<file path="config.mk">
export PLATFORM = asap7
export DESIGN_NAME = dma_bus_arbiter
export DESIGN_NICKNAME = d
export VERILOG_FILES = /design/src/rtl/dma_bus_arbiter.sv
export SDC_FILE = /design/constraint.sdc
export NUM_CORES = 1
export LEC_CHECK = 0
export BUFFER_PORTS_ARGS = -buffer_cell BUFx2_ASAP7_75t_R
export CORE_MARGIN = 1.2
export CORE_UTILIZATION = 39
export CORNER = WC
export DETAILED_ROUTE_END_ITERATION = 8
export GPL_TIMING_DRIVEN = 1
export PLACE_DENSITY_LB_ADDON = 0.1
export SLEW_MARGIN = 20
export SYNTH_ARGS = -nofsm -noshare
export SYNTH_HDL_FRONTEND = slang
export SYNTH_SLANG_ARGS = --single-unit
export TNS_END_PERCENT = 1
</file>
<file path="constraint.sdc">
# times in ps, capacitances in fF
create_clock -name Clk -period 350 [get_ports Clk]
set_input_delay 35 -clock Clk [delete_from_list [all_inputs] [get_ports Clk]]
set_output_delay 35 -clock Clk [all_outputs]
set_load 5 [all_outputs]
</file>
<file path="src/rtl/dma_bus_arbiter.sv">
// Round-robin bus arbiter between the CPU and N_CH DMA channels: capped bursts,
// early termination, one-cycle bus turnaround and an optional CPU cycle-steal window.
module dma_bus_arbiter #(
  parameter int N_CH      = 2,
  parameter int CNT_W     = 4,
  parameter int BURST_LEN = 12,
  parameter int CPU_SLOT  = 4
) (
  input  logic             Clk,
  input  logic             Reset_N,
  input  logic [N_CH-1:0]  br,
  input  logic [N_CH-1:0]  dma_end,
  input  logic             steal_mode,
  output logic [N_CH-1:0]  bg,
  output logic [2:0]       grant_id,
  output logic [CNT_W-1:0] burst_cnt,
  output logic             cpu_bus_ok,
  output logic             bus_busy
);

  typedef enum logic [1:0] {IDLE, GRANT, RELEASE, STEAL} state_t;

  localparam logic [CNT_W-1:0] CNT_LAST  = CNT_W'(BURST_LEN - 1);
  localparam logic [7:0]       SLOT_LAST = 8'((CPU_SLOT > 0) ? CPU_SLOT - 1 : 0);
  localparam logic [2:0]       LAST_CH   = 3'(N_CH - 1);

  generate
    if (N_CH < 1 || N_CH > 8) begin : g_bad_n_ch
      $error("dma_bus_arbiter: N_CH must be 1..8");
    end
    if (BURST_LEN < 1 || BURST_LEN > (1 << CNT_W)) begin : g_bad_burst_len
      $error("dma_bus_arbiter: BURST_LEN must be 1..2**CNT_W");
    end
    if (CPU_SLOT < 0 || CPU_SLOT > 255) begin : g_bad_cpu_slot
      $error("dma_bus_arbiter: CPU_SLOT must be 0..255");
    end
  endgenerate

  state_t     state;
  logic [2:0] last_grant;
  logic [7:0] slot_cnt;

  logic [2:0] sel;
  logic       sel_vld;
  logic       term;

  // Lowest requester above last_grant wins; otherwise wrap to the lowest requester overall.
  always_comb begin
    sel     = '0;
    sel_vld = 1'b0;
    for (int j = 0; j < N_CH; j++) begin
      if (!sel_vld && br[j] && (3'(j) > last_grant)) begin
        sel     = 3'(j);
        sel_vld = 1'b1;
      end
    end
    for (int j = 0; j < N_CH; j++) begin
      if (!sel_vld && br[j]) begin
        sel     = 3'(j);
        sel_vld = 1'b1;
      end
    end
  end

  // bg is one-hot during GRANT, so masking with it picks the granted channel's bits.
  always_comb begin
    term = (burst_cnt == CNT_LAST) || (|(dma_end & bg)) || !(|(br & bg));
  end

  always_ff @(posedge Clk or negedge Reset_N) begin
    if (!Reset_N) begin
      state      <= IDLE;
      bg         <= '0;
      grant_id   <= '0;
      burst_cnt  <= '0;
      cpu_bus_ok <= 1'b1;
      bus_busy   <= 1'b0;
      last_grant <= LAST_CH;
      slot_cnt   <= '0;
    end else begin
      case (state)
        IDLE: begin
          if (sel_vld) begin
            bg         <= N_CH'(1) << sel;
            grant_id   <= sel;
            last_grant <= sel;
            burst_cnt  <= '0;
            cpu_bus_ok <= 1'b0;
            bus_busy   <= 1'b1;
            state      <= GRANT;
          end
        end
        GRANT: begin
          if (term) begin
            bg        <= '0;
            grant_id  <= '0;
            burst_cnt <= '0;
            state     <= RELEASE;
          end else begin
            burst_cnt <= burst_cnt + CNT_W'(1);
          end
        end
        RELEASE: begin
          cpu_bus_ok <= 1'b1;
          bus_busy   <= 1'b0;
          slot_cnt   <= '0;
          if (steal_mode && (CPU_SLOT > 0)) begin
            state <= STEAL;
          end else begin
            state <= IDLE;
          end
        end
        STEAL: begin
          if (slot_cnt == SLOT_LAST) begin
            state <= IDLE;
          end else begin
            slot_cnt <= slot_cnt + 8'd1;
          end
        end
        default: state <= IDLE;
      endcase
    end
  end

  a_bg_onehot: assert property (@(posedge Clk) disable iff (!Reset_N) $onehot0(bg));
  a_bg_cpu_excl: assert property (@(posedge Clk) disable iff (!Reset_N) !((|bg) && cpu_bus_ok));
  a_burst_cap: assert property (@(posedge Clk) disable iff (!Reset_N) burst_cnt <= CNT_LAST);

endmodule

</file>
==> out/results.txt, run 1 <==
H-tree levels: 1
Crit path kind: reg -> reg
Clock network power share: 0.093
Clk buf depth: 2
Top sig layer: M5
Yosys warning count: 1
M2 WL: 115 um
Clock slew at reported path FFs: 53 ps
MaxCap Viol Count: 0
Worst EP arrival: 404 ps
Most frequent cells in the layout: 43 x BUFx2, 19 x DFFASRHQNx1, 19 x TIEHIx1
Number of global-route vias before repair: 1,147
Place WS: -4.009 ps
RR Startpoint: bg[0]
Worst setup path end: burst_cnt[3]
Initial Utilization: 0.4220
R2r worst-path depth: 5
Post-DP HPWL: 232.8 um
Largest net degree at the start of global routing: 14
CTS tree: done
M4 Routed Length: 24 um
Hold Crit Class: in -> async
Layout Nets: 183
Worst hold slack: 7.647 ps
Crit path largest cell delay: 102 ps
Wire length on M3: 148 um
Fill cells: 220
Endpoints failing setup: 4
# diodes: 0
Worst Path Required: 397 ps
Reg-to-Reg End: burst_cnt[3]
# placed instances: 211
Later-pin clock latency in the skew report: 68 ps
1st-pass router iterations: 2
Final WL: 296 um
Startpoint Class: register
Seq cells post-synth: 19
Comb power frac: 0.627
Vias: 1,204
Top delay family on crit path: simple AND/OR/NAND/NOR gates
Final period util: 1.019
Static Leakage: 220.0 nW
Post-Synthesis Cells: 112
Chip width: 8.745 um
Commonest non-fill, non-tap cell in the layout: BUFx2
CTS buffer count: 3
Syn-to-layout area delta: 34.26%
Total net switching power: 0.1152 mW
Failing checks: negative setup slack
CTS Sinks: 19
Status: complete, but fails checks
Root buf cell: BUFx2
Final Hold Fails: 0
Average cell area after synthesis: 0.1402 um^2
Crit-path max FO: 5
Critical path, cell by cell: INVx2, AND2x2, OR5x1, NAND2x2, AND3x2
VDD IR max: 3448 uV
Minimum clock period: 356.5 ps
Slowest cell on the critical path: DFFASRHQNx1
Register area share after synthesis: 0.4587
Die Span Y: 8.745 um
Post-route DRC: 0
Placement row count: 22
Internal: 0.1518 mW
DRT iter0 DRCs: 13
Die Area: 76.48 um^2
Avg WL per Cell: 1.352 um
Slew headroom: 0.7049
Crit. path cell count: 5
Share of cells above drive strength 1: 0.4343
Total track usage: 0.05021
Sequential Power Share: 0.281
First-pass GRT wire length: 504 um
Fin. max-slew vios: 0
RSZ-0062 raised after global routing: true
Crit path from: bg[0]
RePlAce Congestion: 0.4782
Distinct cells, synth: 30
Ports: 18
Switching Fraction: 0.4313
Gr ovfl total: 0
CP endpoint kind: register
Post-Route Skew: 6.710 ps
Core footprint: 37.21 um^2
Worst Max-Slew Pin Slew: 94.43 ps
PnR worst setup slack: -6.524 ps
PortBufs: 15
Post-DRT Antenna Nets: 0
Fmax: 2805 MHz
R2R Setup Slk: -7 ps
Total negative slack: -17.34 ps
Final cell count without fillers: 219
Buffers & Inverters on Critical Path: 1
Mapped cell area: 15.70 um^2
Final Util: 0.5666
Via density: 5.498
Cell Pwr Density: 12,670 nW/um^2
state kept, by name, summed over array words and instances, names as in the netlist:
register and flops:
grant_id 1, bg 1, burst_cnt 4, slot_cnt 8
state 2, cpu_bus_ok 1, last_grant 1, bus_busy 1
power by group through the flow:
stage               Combinational (mW)  Sequential, mW  Clock, mW
global placement                 0.162          0.0763          0
global route                     0.176          0.0762     0.0265
detailed placement               0.162          0.0766          0
floorplan                        0.118          0.0797          0
CTS                              0.165          0.0752     0.0250
finish                           0.167          0.0750     0.0247
layer usage:
| layer | global-route usage | up-vias |
|---|---|---|
| M7 | 0 | - |
| M6 | 0 | 0 |
| M5 | 0.01607 | 0 |
| M4 | 0.02023 | 10 |
| M3 | 0.1023 | 52 |
| M2 | 0.1061 | 662 |
| M1 | - | 480 |
how the worst min path moves through the flow:
stage / to / slack [ps] / depth (start not counted)
after global placement: slot_cnt[6] / 63 / 1
final: slot_cnt[4] / 8 / 3
after detailed placement: slot_cnt[5] / 64 / 1
after floorplan: cpu_bus_ok / -8 / 0
after global routing: slot_cnt[6] / 8 / 3
after CTS: slot_cnt[4] / 10 / 3
layout make-up:
class	count	area, um^2	share of cell area
Multi-Input combinational cell	70	7.203	0.3416
Inverter	15	0.7290	0.03458
Timing Repair Buffer	46	3.455	0.1639
Sequential cell	19	7.203	0.3416
Clock buffer	4	0.2916	0.01383
Tap cell	44	1.283	0.06086
Tie cell	21	0.9185	0.04357
worst min-delay path: cells and delay by family:
family   cells  cell delay, ps
buf+inv      3              96
through the flow:
step | total power, mW | area, um^2
2_1_floorplan | 0.1980 | 16.53
3_3_place_gp | 0.2382 | 20.40
3_5_place_dp | 0.2391 | 20.40
4_1_cts | 0.2651 | 20.94
5_1_grt | 0.2791 | 21.08
6_report | 0.2672 | 21.08
timing repair:
action / CTS / global route
hold buffers: 3 / 0
setup buffers: 0 / 1
hold endpoints to repair: 19 / 0
gates resized for setup: 2 / 5
pin swaps: 7 / 9
setup endpoints to repair: 9 / 10
cell families after synthesis:
| logic type | share of synthesized area |
|---|---|
| compound gates | 0.2163 |
| other cells | 0.005571 |
| xor+xnor | 0.01021 |
| flops | 0.4587 |
| buf+inv | 0.07892 |
| simple gates | 0.2303 |
synthesized netlist by cell type:
master	number	share of area
AND2x2	5	0.028
AND3x1	5	0.028
AND3x2	1	0.0065
AND3x4	1	0.013
AND4x1	2	0.013
AND5x1	1	0.0074
AO21x1	9	0.050
AO32x1	1	0.0074
AOI21x1	4	0.030
AOI22x1	1	0.0093
BUFx2	5	0.023
BUFx6f	1	0.0093
DFFASRHQNx1	19	0.46
INVx1	11	0.031
INVx2	3	0.011
INVx3	1	0.0046
NAND2x1	4	0.022
NAND2x2	1	0.0093
NOR2x1	5	0.028
OA21x2	5	0.032
OA22x2	2	0.019
OAI21x1	8	0.059
OAI22x1	1	0.0093
OR2x2	4	0.022
OR3x1	7	0.039
OR4x1	1	0.0065
OR5x1	1	0.0074
TIEHIx1	1	0.0028
TIELOx1	1	0.0028
XNOR2x2	1	0.010
Note: power is estimated with default switching activity, not from simulation.
==> run 2, diff against run 1 <==
==> constraint.sdc (replaced) <==
# times in ps, capacitances in fF
create_clock -name Clk -period 380 [get_ports Clk]
set_input_delay 38 -clock Clk [delete_from_list [all_inputs] [get_ports Clk]]
set_output_delay 38 -clock Clk [all_outputs]
set_load 5 [all_outputs]
==> out/results.txt, run 2 (same netlist as run 1, synthesis figures left out) <==
Static Leakage: 203.4 nW
CTS buffer count: 3
Wire length on M3: 135 um
Final Hold Fails: 0
Final WL: 275 um
PortBufs: 15
Die Span Y: 8.745 um
Final Util: 0.5431
Post-route DRC: 0
Via density: 5.478
Final period util: 0.9650
Gr ovfl total: 0
Switching Fraction: 0.4356
Crit-path max FO: 5
Number of global-route vias before repair: 1,088
RSZ-0062 raised after global routing: false
Critical path, cell by cell: INVx2, AOI22x1, OR5x1, NAND2x2, AND3x2
M4 Routed Length: 20 um
Startpoint Class: register
Minimum clock period: 366.7 ps
Internal: 0.1332 mW
Die Area: 76.48 um^2
CTS Sinks: 19
Status: complete, no violations
Top reg by flops: slot_cnt
Most frequent cells in the layout: 37 x BUFx2, 19 x DFFASRHQNx1, 19 x TIEHIx1
Vias: 1,134
Max reg flops: 8
VDD IR max: 3056 uV
# diodes: 0
Clock network power share: 0.127
Comb power frac: 0.574
Total track usage: 0.04749
Endpoints failing setup: 0
Post-DP HPWL: 221.3 um
Biggest regs: slot_cnt (8), burst_cnt (4), state (2)
Final cell count without fillers: 207
Hold Crit Class: in -> reg
First-pass GRT wire length: 481 um
Post-Route Skew: 7.061 ps
MaxCap Viol Count: 0
Fin. max-slew vios: 0
Place WS: 16.39 ps
Layout Nets: 171
Cell Pwr Density: 11,690 nW/um^2
Core footprint: 37.21 um^2
# placed instances: 201
Chip width: 8.745 um
Fmax: 2727 MHz
Crit path largest cell delay: 116 ps
Buffers & Inverters on Critical Path: 1
Fill cells: 209
Final Cell Area: 20.21 um^2
Commonest non-fill, non-tap cell in the layout: BUFx2
RePlAce Congestion: 0.4782
Crit path kind: reg -> reg
CTS resizes: 0
Top sig layer: M5
Clk buf depth: 2
1st-pass router iterations: 2
Later-pin clock latency in the skew report: 69 ps
DRT iter0 DRCs: 11
CTS tree: done
M2 WL: 111 um
H-tree levels: 1
Share of cells above drive strength 1: 0.3804
Clock slew at reported path FFs: 55 ps
Worst Max-Slew Pin Slew: 134.6 ps
PnR worst setup slack: 13.29 ps
Slew headroom: 0.5794
Placed Area: 19.64 um^2
Total net switching power: 0.1029 mW
Avg WL per Cell: 1.329 um
CP endpoint kind: register
Placement row count: 22
Largest net degree at the start of global routing: 20
Top delay family on crit path: simple AND/OR/NAND/NOR gates
Initial Utilization: 0.4220
Design Power: 0.2363 mW
Worst Path Required: 430 ps
Ports: 18
Sequential Power Share: 0.299
Worst EP arrival: 417 ps
Post-DRT Antenna Nets: 0
Slowest cell on the critical path: DFFASRHQNx1
Root buf cell: BUFx2
Syn-to-layout area delta: 28.69%
[run 2: changes by cell type in the layout (fill, tap and decap cells not counted), sizes merged]
cell,before,now
BUF,50,38
[run 2: path summary, 6_finish.rpt]
kind,from,end,slack (ps),cells after the start
worst max register to register,bg[0],burst_cnt[3],13,5
worst min register to register,cpu_bus_ok,cpu_bus_ok,85,1
worst max-delay path,bg[0],burst_cnt[3],13,5
worst min-delay path,br[0],last_grant[0],16,3
min in group asynchronous,Reset_N,slot_cnt[3],21,3
max in group asynchronous,Reset_N,last_grant[0],283,3
[run 2: power by group through the flow]
stage               registers, mW  clock network [mW]  logic [mW]
floorplan                  0.0734                   0       0.109
global placement           0.0716                   0       0.136
detailed placement         0.0720                   0       0.136
CTS                        0.0707              0.0304       0.137
global route               0.0716              0.0316       0.144
finish                     0.0707              0.0299       0.136
[run 2: final cells by class]
cell class,instances,area [um^2],area share
Sequential cell,19,7.203,0.3564
Multi-Input combinational cell,70,7.173,0.3550
Timing Repair Buffer,34,2.479,0.1227
Tap cell,44,1.283,0.06349
Tie cell,21,0.9185,0.04545
Inverter,15,0.7290,0.03608
Clock buffer,4,0.4228,0.02092
[run 2: worst reg2reg max path: cells and delay by family, from the launching register on]
kind / cells / stage delay, ps
AO/OA/AOI/OAI: 1 / 16
AND/OR/NAND/NOR: 3 / 190
buffers and inverters: 1 / 26
flip-flops: 1 / 116
[run 2: what timing repair did]
action	CTS	global route
endpoints found under the hold margin	19	3
setup buffers	0	0
setup endpoints to repair	0	1
hold buffers	1	1
[run 2: per-stage QoR]
step                      hold WS (ps)  setup TNS [ps]
after floorplan                 -4.842          -36.50
after global placement           65.41               0
after detailed placement         67.48               0
after CTS                       0.5309               0
after global routing             13.60               0
final                            15.63               0
[run 2: metal layers]
| metal | global-route usage | vias to the layer above |
|---|---|---|
| M5 | 0.01607 | 0 |
| M1 | - | 456 |
| M7 | 0 | - |
| M6 | 0 | 0 |
| M3 | 0.09199 | 44 |
| M4 | 0.01810 | 10 |
| M2 | 0.1060 | 624 |
==> run 3, diff against run 2 <==
--- a/config.mk
+++ b/config.mk
@@ -6,6 +6,7 @@
 export NUM_CORES = 1
 export LEC_CHECK = 0
 export BUFFER_PORTS_ARGS = -buffer_cell BUFx2_ASAP7_75t_R
+export CORE_ASPECT_RATIO = 0.8
 export CORE_MARGIN = 1.2
 export CORE_UTILIZATION = 39
 export CORNER = WC
==> out/results.txt, run 3 (same netlist as run 1, synthesis figures left out) <==
Worst setup path end: slot_cnt[7]
M2 WL: 127 um
CTS resizes: 0
Root buf cell: BUFx2
Worst Max-Slew Pin Slew: 134.9 ps
Post-route DRC: 0
Initial Utilization: 0.4142
CP endpoint kind: register
Final WL: 279 um
First-pass GRT wire length: 480 um
Reg-to-Reg End: slot_cnt[7]
Final Hold Fails: 0
RSZ-0062 raised after global routing: true
Commonest non-fill, non-tap cell in the layout: BUFx2
VDD IR max: 3321 uV
M4 Routed Length: 24 um
Share of cells above drive strength 1: 0.3804
Post-DRT Antenna Nets: 0
Static Leakage: 199.8 nW
1st-pass router iterations: 2
Number of global-route vias before repair: 1,076
H-tree levels: 1
Cell Pwr Density: 11,640 nW/um^2
PnR worst setup slack: 10.28 ps
CTS Sinks: 19
Endpoints failing setup: 0
Worst Path Required: 420 ps
Slew headroom: 0.5784
Vias: 1,162
Final period util: 0.9730
Biggest regs: slot_cnt (8), burst_cnt (4), state (2)
Crit path kind: reg -> reg
Fmax: 2705 MHz
Hold Crit Class: in -> async
Later-pin clock latency in the skew report: 68 ps
Post-DP HPWL: 222.3 um
RR Startpoint: slot_cnt[1]
Startpoint Class: register
# diodes: 0
Clock slew at reported path FFs: 52 ps
Minimum clock period: 369.7 ps
Crit path from: slot_cnt[1]
Total track usage: 0.04885
Placed Area: 19.54 um^2
Status: complete, no violations
Largest net degree at the start of global routing: 20
Final Cell Area: 19.97 um^2
Gr ovfl total: 0
MaxCap Viol Count: 0
Die Span Y: 8.075 um
Fill cells: 216
Worst EP arrival: 410 ps
Fin. max-slew vios: 0
Chip width: 9.494 um
R2r worst-path depth: 5
Avg WL per Cell: 1.374 um
CTS buffer count: 3
Max reg flops: 8
Wire length on M3: 117 um
Place WS: 14.79 ps
Ports: 18
Placement row count: 20
Core footprint: 37.91 um^2
Layout Nets: 171
Most frequent cells in the layout: 37 x BUFx2, 19 x DFFASRHQNx1, 19 x TIEHIx1
Worst hold slack: 0.3417 ps
DRT iter0 DRCs: 40
R2R Setup Slk: 10 ps
CTS tree: done
Post-Route Skew: 6.978 ps
Area of the multi-input gates: 7.173 um^2
Clk buf depth: 2
Crit-path max FO: 3
Top reg by flops: slot_cnt
FF/Latch Area: 7.203 um^2
Syn-to-layout area delta: 27.20%
Via density: 5.724
Die Area: 76.66 um^2
PortBufs: 15
Total negative slack: 0 ps
RePlAce Congestion: 0.5058
==> run 3: area by class of cell <==
| class | count | share of cell area |
|---|---|---|
| Sequential cell | 19 | 0.3606 |
| Multi-Input combinational cell | 70 | 0.3591 |
| Timing Repair Buffer | 34 | 0.1248 |
| Tap cell | 40 | 0.05839 |
| Tie cell | 21 | 0.04599 |
| Inverter | 15 | 0.03650 |
| Clock buffer | 4 | 0.01460 |
==> run 3: how the worst min path moves through the flow <==
| stage | start | to | slack, ps | cells past startpoint |
|---|---|---|---|---|
| finish | Reset_N | bg[0] | 0.3 | 2 |
| global route | Reset_N | bg[0] | 3 | 2 |
| CTS | Reset_N | bg[0] | 1 | 2 |
| detailed placement | Reset_N | bg[0] | 67 | 1 |
| global placement | Reset_N | grant_id[0] | 66 | 1 |
| floorplan | Reset_N | cpu_bus_ok | -5 | 0 |
==> run 3: timing repair <==
| action | 4_1_cts | 5_1_grt |
|---|---|---|
| hold endpoints to repair | 18 | 0 |
| hold buffers | 1 | 0 |
| setup endpoints to repair | 0 | 4 |
| setup buffers | 0 | 1 |
==> run 3: critical path: stages, from the launching register on <==
cell and delay, ps:
DFFASRHQNx1 118, OR3x1 59, OR3x1 51, OR3x1 53, OR3x1 50, OAI21x1 14
==> run 3: power breakdown <==
group / switching [mW] / leakage, nW / total, mW / internal [mW]
Combinational: 0.0789 / 156 / 0.140 / 0.0612
Clock: 0.0139 / 3.77 / 0.0223 / 0.00835
Sequential: 0.0102 / 40.1 / 0.0700 / 0.0598
Total: 0.103 / 200 / 0.233 / 0.129
==> run 3: per-stage QoR <==
| step | std cells | total power, mW | util |
|---|---|---|---|
| after floorplan | 131 | 0.1824 | - |
| after global placement | 197 | 0.2097 | 0.5154 |
| after detailed placement | 197 | 0.2101 | 0.5154 |
| after CTS | 202 | 0.2324 | 0.5250 |
| after global routing | 203 | 0.2444 | 0.5269 |
| final | 203 | 0.2325 | 0.5269 |
==> run 3: layer usage <==
| layer | share of wire | GRT usage |
|---|---|---|
| M2 | 0.46 | 0.1255 |
| M3 | 0.42 | 0.08053 |
| M4 | 0.086 | 0.02161 |
| M5 | 0.032 | 0.01472 |
| M6 | 0 | 0 |
| M7 | 0 | 0 |
